===== src/rtl/sr_drv_pkg.sv =====
// Shared types and sizing helper for the SR-latch pulse driver.
package sr_drv_pkg;

    typedef enum logic [1:0] {
        IDLE  = 2'd0,
        PULSE = 2'd1,
        GUARD = 2'd2
    } sr_drv_state_t;

    function automatic int cnt_width(input int pulse_cycles, input int guard_cycles);
        int longest;
        longest = (pulse_cycles > guard_cycles) ? pulse_cycles : guard_cycles;
        return $clog2(longest + 1);
    endfunction

endpackage


===== src/rtl/sr_drv_timer.sv =====
// Loadable down-counter shared by the pulse and guard phases; saturates at zero.
// zero is combinational from the count register, so it reflects the current phase cycle.
module sr_drv_timer #(
    parameter int WIDTH = 3
) (
    input  logic             clk,
    input  logic             rst,
    input  logic             load,
    input  logic [WIDTH-1:0] value,
    output logic             zero
);

    logic [WIDTH-1:0] count;

    always_ff @(posedge clk or posedge rst) begin
        if (rst) begin
            count <= '0;
        end else if (load) begin
            count <= value;
        end else if (count != '0) begin
            count <= count - WIDTH'(1);
        end
    end

    assign zero = (count == '0);

endmodule


===== src/rtl/sr_pulse_driver.sv =====
// Turns set/clear commands into timed s/r pulses plus a guard gap; one command in flight, no queueing.
// Optional SR_DRV_SKIP_REDUNDANT_EN drops commands that match the tracked latch value.
module sr_pulse_driver
    import sr_drv_pkg::*;
#(
    parameter int PULSE_CYCLES = 4,
    parameter int GUARD_CYCLES = 2
) (
    input  logic clk,
    input  logic rst,
    input  logic cmd_valid,
    input  logic cmd_set,
    output logic cmd_ready,
    output logic s,
    output logic r,
    output logic busy,
    output logic q_model,
    output logic q_known
);

    localparam int CW = cnt_width(PULSE_CYCLES, GUARD_CYCLES);
    localparam logic [CW-1:0] PULSE_LOAD = CW'(PULSE_CYCLES - 1);
    localparam logic [CW-1:0] GUARD_LOAD = (GUARD_CYCLES > 0) ? CW'(GUARD_CYCLES - 1) : '0;

    sr_drv_state_t   state;
    sr_drv_state_t   state_nxt;
    logic            set_q;
    logic            set_nxt;
    logic            tmr_load;
    logic [CW-1:0]   tmr_value;
    logic            tmr_zero;
    logic            q_update;
    logic            s_nxt;
    logic            r_nxt;
    logic            redundant;

`ifdef SR_DRV_SKIP_REDUNDANT_EN
    assign redundant = q_known && (cmd_set == q_model);
`else
    assign redundant = 1'b0;
`endif

    sr_drv_timer #(
        .WIDTH (CW)
    ) u_timer (
        .clk   (clk),
        .rst   (rst),
        .load  (tmr_load),
        .value (tmr_value),
        .zero  (tmr_zero)
    );

    always_comb begin
        state_nxt = state;
        set_nxt   = set_q;
        tmr_load  = 1'b0;
        tmr_value = PULSE_LOAD;
        q_update  = 1'b0;
        case (state)
            IDLE: begin
                if (cmd_valid && !redundant) begin
                    state_nxt = PULSE;
                    set_nxt   = cmd_set;
                    tmr_load  = 1'b1;
                    tmr_value = PULSE_LOAD;
                end
            end
            PULSE: begin
                if (tmr_zero) begin
                    q_update = 1'b1;
                    if (GUARD_CYCLES == 0) begin
                        state_nxt = IDLE;
                    end else begin
                        state_nxt = GUARD;
                        tmr_load  = 1'b1;
                        tmr_value = GUARD_LOAD;
                    end
                end
            end
            GUARD: begin
                if (tmr_zero) begin
                    state_nxt = IDLE;
                end
            end
            default: begin
                state_nxt = IDLE;
            end
        endcase
        // s and r are derived from one latched bit, so they can never be high together.
        s_nxt = (state_nxt == PULSE) && set_nxt;
        r_nxt = (state_nxt == PULSE) && !set_nxt;
    end

    always_ff @(posedge clk or posedge rst) begin
        if (rst) begin
            state   <= IDLE;
            set_q   <= 1'b0;
            s       <= 1'b0;
            r       <= 1'b0;
            q_model <= 1'b0;
            q_known <= 1'b0;
        end else begin
            state <= state_nxt;
            set_q <= set_nxt;
            s     <= s_nxt;
            r     <= r_nxt;
            if (q_update) begin
                q_model <= set_q;
                q_known <= 1'b1;
            end
        end
    end

    assign cmd_ready = (state == IDLE) && !rst;
    assign busy      = (state != IDLE);

endmodule


===== config.mk =====
export PLATFORM = asap7
export DESIGN_NAME = sr_pulse_driver
export DESIGN_NICKNAME = d
export VERILOG_FILES = /design/src/rtl/sr_drv_pkg.sv /design/src/rtl/sr_drv_timer.sv /design/src/rtl/sr_pulse_driver.sv
export SDC_FILE = /design/constraint.sdc
export NUM_CORES = 1
export LEC_CHECK = 0
export ABC_AREA = 1
export BUFFER_PORTS_ARGS = -buffer_cell BUFx2_ASAP7_75t_R
export CAP_MARGIN = 10
export CELL_PAD_IN_SITES_DETAIL_PLACEMENT = 1
export CELL_PAD_IN_SITES_GLOBAL_PLACEMENT = 1
export CORE_AREA = 2 2 6.4 6.6
export CORNER = TC
export DETAILED_ROUTE_END_ITERATION = 8
export DIE_AREA = 0 0 8.4 8.6
export PLACE_DENSITY_LB_ADDON = 0.1
export SLEW_MARGIN = 0
export SYNTH_ARGS = -nofsm -noshare
export SYNTH_HDL_FRONTEND = slang
export SYNTH_SLANG_ARGS = --single-unit

===== constraint.sdc =====
# times in ps, capacitances in fF
create_clock -name clk -period 423 [get_ports clk]
set_input_delay 21.15 -clock clk [delete_from_list [all_inputs] [get_ports clk]]
set_output_delay 21.15 -clock clk [all_outputs]
set_load 1 [all_outputs]

==> impl_results.md, run 1 <==
- Status: finished, final reports clean
- Minimum clock period: 219 ps
- Via Count: 445
- Yosys top cell by area: DFFASRHQNx1
- Inserted Clock Buffers: 3
- F_max: 4560 MHz
- Setup crit start kind: flip-flop
- R2R cell count: 5
- Switch share: 0.437
- Cell area after layout: 9.62 µm²
- Post-CTS sizing: 0
- CTS tree: done
- Commonest cells post-synth: 11 x INVx1, 10 x DFFASRHQNx1, 5 x NOR2x1, 5 x OAI21x1, 4 x NAND2x1
- Cell Area, Placed: 9.40 µm²
- Tightest Pin Transition: 85.2 ps
- Layout Skew: 2.00 ps
- Share of cells above drive strength 1: 0.246
- Arrival @ worst endpoint: 198 ps
- Slowest cell on crit path: DFFASRHQNx1
- Pin count of the biggest net entering global routing: 11
- Top-count cell post-synth: INVx1
- Period utilization: 0.519
- Crit end category: output pin
- DRT antenna net count: 0
- P_sw: 59.9 µW
- DRC viols: 0
- Synth Cell Area: 7.42 µm²
- Root Driver: BUFx2
- Clk pwr share: 0.116
- Final hold violations: 0
- Top FF cell, synth: DFFASRHQNx1
- M4 WL: 13 µm
- First-pass iteration count of the detailed router: 2
- Die width: 8.40 µm
- Area grow syn2layout: 29.7%
- Seq pwr share: 0.413
- GRT overflow: 0
- Layout net count: 75
- Setup Fix Bufs, Post-CTS: 0
- GP Congestion: 0.497
- Yosys top cell area share: 0.511
- CP top delay family: flip-flops
- Rel. slew slack: 0.734
- Io pins: 10
- 1st-iter DRT viols: 6
- GR Util All Layers: 0.0233
- Kind of critical path: flip-flop to output pin
- # setup viols final: 0
- CP Data Required Time: 402 ps
- Initial Util: 0.398
- Setup TNS: 0 ps
- Clock-pin slew on the worst setup and hold paths: 18 ps
- Yosys warnings: 1
- Htree depth: 1
- Async SR Flop Fraction: 1.00
- Via count of the first global-routing pass: 421
- WL M2: 44 µm
- Crit-path max cell delay: 84 ps
- Num Clock Sinks: 10
- DPL Wire Length: 106 µm
- Register area share after synthesis: 0.511
- Synth area leaders: DFFASRHQNx1 51%, OAI21x1 7.9%, INVx1 6.5%, NOR2x1 5.9%, AOI21x1 4.7%
- Vias/cell: 4.41
- Critical path peak fanout: 5
- Worst-path cell chain: NAND2x2 -> NOR2x1 -> BUFx2
- Pwr/cell area: 14200 mW/mm²
- Max Buffers Root-to-Sink: 2
- Die area: 72.2 µm²
- Syn_area_per_cell: 0.155 µm²
- CTS Hold Bufs: 0
- # rows: 16
- Comb pwr share: 0.471
- Fin. max-slew vios: 0
- Synth Register Bits: 10
- Reg2Reg Capture Point: q_model$_DFFE_PP0P_
- Worst skew pair latency: 38 ps
- Core area: 18.7 µm²
- RSZ-0062 raised after global routing: no
- M3 routed WL: 57 µm
- Mapped Cells: 48
- Reg2Reg Setup Slack: 225 ps
- CP Buf/Inv Count: 1
- Worst r2r src: state[1]$_DFF_PP0_
- Max-Cap Viols: 0
- DIE HEIGHT: 8.60 µm
- Ant diodes: 0
- P_int: 77.0 µW
- Hold Crit Class: primary input to asynchronous set/reset pin
- WL/cell: 1.22 µm
- IO Port Bufs: 9
- Yosys cell types: 16
- Drt total wl: 123 µm
- Max VDD drop: 3.32 mV
- P_leak: 4.99 nW
- First-pass GRT wire length: 200 µm
==> power by group through the flow <==
stage | combinational [mW] | clock (mW) | sequential, mW
after global placement | 0.0651 | 0 | 0.0570
final | 0.0645 | 0.0159 | 0.0566
after detailed placement | 0.0657 | 0 | 0.0574
after global routing | 0.0687 | 0.0171 | 0.0576
after floorplan | 0.0521 | 0 | 0.0561
after CTS | 0.0658 | 0.0162 | 0.0567
==> worst max-delay path by stage <==
stage	endpoint	depth (start not counted)	slack [ps]	startpoint
final	cmd_ready	3	204	state[0]$_DFF_PP0_
after floorplan	q_model$_DFFE_PP0P_	5	234	state[1]$_DFF_PP0_
after detailed placement	q_model$_DFFE_PP0P_	5	225	state[1]$_DFF_PP0_
after CTS	cmd_ready	3	202	state[0]$_DFF_PP0_
after global routing	cmd_ready	3	196	state[0]$_DFF_PP0_
after global placement	q_model$_DFFE_PP0P_	5	229	state[1]$_DFF_PP0_
==> metrics by stage <==
| step | power, mW | hold slack, ps | std cells | utilization | worst slack, ps |
|---|---|---|---|---|---|
| after floorplan | 0.108 | 20.7 | 57 | - | 234 |
| after global placement | 0.122 | 46.3 | 98 | 0.504 | 229 |
| after detailed placement | 0.123 | 46.5 | 98 | 0.504 | 225 |
| after CTS | 0.139 | 2.01 | 101 | 0.516 | 202 |
| after global routing | 0.143 | 2.50 | 101 | 0.516 | 196 |
| final | 0.137 | 1.97 | 101 | 0.516 | 204 |
==> placed cells by master, fill, tap and decap left out <==
cell type	n
BUFx2	12
INVx1	11
DFFASRHQNx1	10
TIEHIx1	10
NOR2x1	5
OAI21x1	5
NAND2x1	4
AOI21x1	3
NAND3x2	1
INVx2	1
NAND2x2	1
NOR2x2	1
AOI211x1	1
NOR3x1	1
XNOR2x2	1
AO21x1	1
NAND3x1	1
==> cells by family after synthesis <==
logic type / synth area share
buffers and inverters: 0.0727
DFF: 0.511
other: 0.00589
AOI/OAI and AO/OA: 0.161
xor gates and xnor gates: 0.0216
and+or+nand+nor: 0.228
==> cell type report <==
| type | instances | area (µm²) |
|---|---|---|
| fill | 150 | 9.04 |
| sequential | 10 | 3.79 |
| multi-input combinational | 25 | 3.05 |
| tap | 32 | 0.933 |
| timing repair buffer | 9 | 0.656 |
| inverter | 12 | 0.539 |
| tie | 10 | 0.437 |
| clock buffer | 3 | 0.219 |
==> per-layer routing <==
layer / part of all wire / vias to the layer above / GRT usage
M1: - / 176 / -
M2: 0.36 / 236 / 0.0456
M3: 0.46 / 24 / 0.0383
M4: 0.11 / 9 / 0.0157
M5: 0.057 / 0 / 0.0167
M6: 0 / 0 / 0
M7: 0 / - / 0
==> worst reg2reg max path, delay by kind of cell, from the launching register on <==
family / cells / stage delay (ps)
flip-flops: 1 / 77
AND/OR/NAND/NOR: 3 / 57
buffers and inverters: 2 / 47
==> state kept, by name (all words and copies together) (netlist names) <==
signal and flops:
q_known 1, q_model 1, r 1, s 1, set_q 1, state 2
u_timer.count 3
(Power assumes the default switching activity.)
==> run 2, diff against run 1 <==
clock period = 220 ps   (was 423 ps; I/O delays follow)
==> impl_results.md, run 2 (synthesis results as in run 1) <==
- Rel. slew slack: 0.728 (was 0.734)
- Setup crit start kind: flip-flop (unchanged)
- Root Driver: BUFx2 (unchanged)
- Cell area after layout: 9.86 µm² (was 9.62 µm²)
- Pwr/cell area: 27200 mW/mm² (was 14200 mW/mm²)
- Inserted Clock Buffers: 3 (unchanged)
- Via Count: 446 (was 445)
- P_leak: 5.23 nW (was 4.99 nW)
- Top Registers: u_timer.count: 3 flops, state: 2 flops (unchanged)
- Biggest register: u_timer.count (unchanged)
- Crit end category: output pin (unchanged)
- Die width: 8.40 µm (unchanged)
- Area grow syn2layout: 32.8% (was 29.7%)
- Critical path peak fanout: 5 (unchanged)
- 1st-iter DRT viols: 1 (was 6)
- Tightest Pin Transition: 87.0 ps (was 85.2 ps)
- Pre-CTS WS: 21.3 ps (was 225 ps)
- Setup Fix Bufs, Post-CTS: 0 (unchanged)
- P_int: 152 µW (was 77.0 µW)
- Final WS setup: 12.5 ps (was 204 ps)
- Worst r2r src: state[1]$_DFF_PP0_ (unchanged)
- Core area: 18.7 µm² (unchanged)
- Status: finished, final reports clean (unchanged)
- F_max: 4820 MHz
- First-pass GRT wire length: 209 µm (was 200 µm)
- Pin count of the biggest net entering global routing: 11 (unchanged)
- Seq pwr share: 0.395 (was 0.413)
- Vias/cell: 4.29 (was 4.41)
- Share of cells above drive strength 1: 0.278 (was 0.246)
- DRC viols: 0 (unchanged)
- Period utilization: 0.943
- CTS tree: done (unchanged)
- Worst skew pair latency: 39 ps (was 38 ps)
- Layout Skew: 2.88 ps (was 2.00 ps)
- Clock-pin slew on the worst setup and hold paths: 19 ps (was 18 ps)
- Post-CTS sizing: 0 (unchanged)
- GR Util All Layers: 0.0239 (was 0.0233)
- DPL Wire Length: 101 µm (was 106 µm)
- WL/cell: 1.17 µm (was 1.22 µm)
- Max Buffers Root-to-Sink: 2 (unchanged)
- Hold_ws: 7.86 ps (was 1.97 ps)
- Arrival @ worst endpoint: 196 ps (was 198 ps)
- CP Data Required Time: 209 ps (was 402 ps)
- Max-Cap Viols: 0 (unchanged)
- # rows: 16 (unchanged)
- Hold Crit Class: primary input to asynchronous set/reset pin (unchanged)
- CP startpoint: state[0]$_DFF_PP0_ (unchanged)
- Commonest non-fill, non-tap cells in the layout: 14 x BUFx2, 11 x INVx1, 10 x DFFASRHQNx1, 10 x TIEHIx1 (was 12 x BUFx2, 11 x INVx1, 10 x DFFASRHQNx1, 10 x TIEHIx1)
- Drt total wl: 122 µm (was 123 µm)
- Placed cell count: 99 (was 98)
- Most common cell after layout, fill and taps aside: BUFx2 (unchanged)
- Final hold violations: 0 (unchanged)
- Initial Util: 0.398 (unchanged)
- Ant diodes: 0 (unchanged)
- DIE HEIGHT: 8.60 µm (unchanged)
- P_sw: 116 µW (was 59.9 µW)
- RSZ-0062 raised after global routing: no (unchanged)
- Layout net count: 78 (was 75)
- Setup TNS: 0 ps (unchanged)
- GRT overflow: 0 (unchanged)
- Htree depth: 1 (unchanged)
- Cell Area, Placed: 9.49 µm² (was 9.40 µm²)
- Clk pwr share: 0.116 (about the same)
- Fin. max-slew vios: 0 (unchanged)
- Total power draw: 268 µW (was 137 µW)
- First-pass iteration count of the detailed router: 2 (unchanged)
- Kind of critical path: flip-flop to output pin (unchanged)
- Switch share: 0.434 (was 0.437)
- DRT antenna net count: 0 (unchanged)
- Max VDD drop: 5.97 mV (was 3.32 mV)
- Die area: 72.2 µm² (unchanged)
- Post-Layout Cell Count: 104 (was 101)
- Via count of the first global-routing pass: 469 (was 421)
- Final core occ: 0.528 (was 0.516)
- Comb pwr share: 0.489 (was 0.471)
- # setup viols final: 0 (unchanged)
- GP Congestion: 0.490 (was 0.497)
- CTS Hold Bufs: 2 (was 0)
- IO Port Bufs: 9 (unchanged)
- Max reg flops: 3 (unchanged)
- Num Clock Sinks: 10 (unchanged)
- Minimum clock period: 207 ps
- Io pins: 10 (unchanged)
==> run 2: area by class of cell <==
cell class                 count  area [µm²]
multi-input combinational     25        3.05
timing repair buffer          12       0.889
sequential                    10        3.79
tie                           10       0.437
tap                           32       0.933
inverter                      12       0.539
fill                         139        8.81
clock buffer                   3       0.219
==> run 2: final timing paths <==
check / end / slack, ps / cells after the start
max in group asynchronous: set_q$_DFF_PP0_ / 189 / 3
worst min-delay path: u_timer.count[2]$_DFFE_PP0P_ / 8 / 3
min in group clk: s$_DFF_PP0_ / 8 / 4
worst max register to register: q_model$_DFFE_PP0P_ / 21 / 5
worst min register to register: q_known$_DFFE_PP0P_ / 56 / 1
worst max-delay path: cmd_ready / 13 / 3
==> run 2: critical path, stage by stage (launching register included) <==
cell and delay (ps):
DFFASRHQNx1 83, NAND2x2 38, NOR2x1 15, BUFx2 21
==> run 2: metal layers <==
layer,routed length (µm),vias to the layer above,global-route usage
M1,-,182,-
M2,47,239,0.0467
M3,57,17,0.0428
M4,12,8,0.0151
M5,5,0,0.0133
M6,0,0,0
M7,0,-,0
==> run 2: power groups by stage <==
stage               clock (mW)  combinational (mW)  sequential [mW]
floorplan                    0               0.100            0.108
global placement             0               0.132            0.107
detailed placement           0               0.133            0.108
CTS                     0.0320               0.134            0.106
global route            0.0342               0.140            0.108
finish                  0.0312               0.131            0.106
==> run 3, diff against run 2 <==
clock period = 230 ps   (was 220 ps; I/O delays follow)
==> impl_results.md, run 3 (synthesis results as in run 1) <==
- Fin. max-slew vios: 0 (unchanged)
- Io pins: 10 (unchanged)
- Die width: 8.40 µm (unchanged)
- Setup crit start kind: flip-flop (unchanged)
- Tightest Pin Transition: 83.9 ps (was 87.0 ps)
- DIE HEIGHT: 8.60 µm (unchanged)
- Via count of the first global-routing pass: 464 (was 469)
- Via Count: 447 (was 446)
- Core area: 18.7 µm² (unchanged)
- CTS tree: done (unchanged)
- Layout net count: 77 (was 78)
- Share of cells above drive strength 1: 0.278 (unchanged)
- Num Clock Sinks: 10 (unchanged)
- Hold_ws: 6.58 ps (was 7.86 ps)
- Max VDD drop: 5.26 mV (was 5.97 mV)
- Commonest non-fill, non-tap cells in the layout: 14 x BUFx2, 11 x INVx1, 10 x DFFASRHQNx1, 10 x TIEHIx1 (unchanged)
- Crit end category: output pin (unchanged)
- Max reg flops: 3 (unchanged)
- Rel. slew slack: 0.738 (was 0.728)
- Most common cell after layout, fill and taps aside: BUFx2 (unchanged)
- Clock-pin slew on the worst setup and hold paths: 21 ps (was 19 ps)
- DRT antenna net count: 0 (unchanged)
- Max-Cap Viols: 0 (unchanged)
- Pwr/cell area: 27000 mW/mm² (was 27200 mW/mm²)
- First-pass iteration count of the detailed router: 2 (unchanged)
- Critical path peak fanout: 5 (unchanged)
- Htree depth: 1 (unchanged)
- Status: finished, final reports clean (unchanged)
- Ant diodes: 0 (unchanged)
- CP Data Required Time: 219 ps (was 209 ps)
- Initial Util: 0.398 (unchanged)
- GP Congestion: 0.488 (was 0.490)
- Placed cell count: 98 (was 99)
- Hold Crit Class: primary input to asynchronous set/reset pin (unchanged)
- Layout Skew: 2.80 ps (was 2.88 ps)
- GR Util All Layers: 0.0241 (was 0.0239)
- Vias/cell: 4.30 (was 4.29)
- Drt total wl: 119 µm (was 122 µm)
- Kind of critical path: flip-flop to output pin (unchanged)
- P_leak: 5.37 nW (was 5.23 nW)
- IO Port Bufs: 9 (unchanged)
- Final hold violations: 0 (unchanged)
- Post-Layout Cell Count: 104 (unchanged)
- Setup Fix Bufs, Post-CTS: 0 (unchanged)
- Area grow syn2layout: 34.0% (was 32.8%)
- Setup TNS: 0 ps (unchanged)
- Max Buffers Root-to-Sink: 2 (unchanged)
- First-pass GRT wire length: 214 µm (was 209 µm)
- Die area: 72.2 µm² (unchanged)
- Minimum clock period: 211 ps
- Arrival @ worst endpoint: 199 ps (was 196 ps)
- Period utilization: 0.917
- # setup viols final: 0 (unchanged)
- Inserted Clock Buffers: 3 (unchanged)
- GRT overflow: 0 (unchanged)
- # rows: 16 (unchanged)
- WL/cell: 1.14 µm (was 1.17 µm)
- 1st-iter DRT viols: 9 (was 1)
- Worst skew pair latency: 40 ps (was 39 ps)
- R2R cell count: 5 (unchanged)
- Top Registers: u_timer.count: 3 flops, state: 2 flops (unchanged)
- Pin count of the biggest net entering global routing: 11 (unchanged)
- Root Driver: BUFx2 (unchanged)
- F_max: 4740 MHz
- RSZ-0062 raised after global routing: no (unchanged)
- DRC viols: 0 (unchanged)
- DPL Wire Length: 99.2 µm (was 101 µm)
- Filler cell count: 146 (was 139)
- Biggest register: u_timer.count (unchanged)
-- run 3: layout make-up --
type | instances | area, µm² | share of cell area
Tap cell | 32 | 0.933 | 0.0938
Timing Repair Buffer | 11 | 0.802 | 0.0806
Tie cell | 10 | 0.437 | 0.0440
Sequential cell | 10 | 3.79 | 0.381
Multi-Input combinational cell | 25 | 3.05 | 0.306
Clock buffer | 4 | 0.394 | 0.0396
Inverter | 12 | 0.539 | 0.0543
-- run 3: worst max-delay path, cell delays in order, from the launching register on --
cell         delay [ps]
DFFASRHQNx1          84
NAND2x2              38
NOR2x1               15
BUFx2                21
-- run 3: worst paths after layout --
kind	start	endpoint	slack, ps
setup / recovery	state[0]$_DFF_PP0_	cmd_ready	19
hold / removal	rst	u_timer.count[0]$_DFFE_PP0P_	7
setup reg to reg	state[1]$_DFF_PP0_	q_model$_DFFE_PP0P_	30
hold reg to reg	q_known$_DFFE_PP0P_	q_known$_DFFE_PP0P_	56
max in group asynchronous	rst	q_model$_DFFE_PP0P_	201
min in group clk	cmd_valid	s$_DFF_PP0_	8
-- run 3: stage by stage --
stage / setup WS [ps] / util / power, mW / cell area [µm²]
final: 19.0 / 0.533 / 0.268 / 9.94
after global routing: 10.8 / 0.533 / 0.282 / 9.94
after floorplan: 40.5 / - / 0.199 / 7.81
after detailed placement: 31.7 / 0.504 / 0.226 / 9.40
after global placement: 34.6 / 0.504 / 0.224 / 9.40
after CTS: 17.5 / 0.533 / 0.272 / 9.94
-- run 3: report_power, final --
part	total, mW	leakage [nW]	switching [mW]	internal (mW)
Combinational	0.119	3.21	0.0694	0.0494
Sequential	0.104	1.72	0.0246	0.0792
Clock	0.0456	0.443	0.0178	0.0278
Total	0.268	5.37	0.112	0.156
-- run 3: what timing repair did --
item / CTS / global route
hold buffers: 2 / 0
resized for setup: 0 / 0
hold endpoints to repair: 12 / 0
-- run 3: metal layers --
| layer | vias up | GRT usage | wire length, µm |
|---|---|---|---|
| M7 | - | 0 | 0 |
| M6 | 0 | 0 | 0 |
| M5 | 0 | 0.0128 | 4 |
| M4 | 5 | 0.0146 | 9 |
| M3 | 18 | 0.0412 | 55 |
| M2 | 243 | 0.0507 | 50 |
| M1 | 181 | - | - |
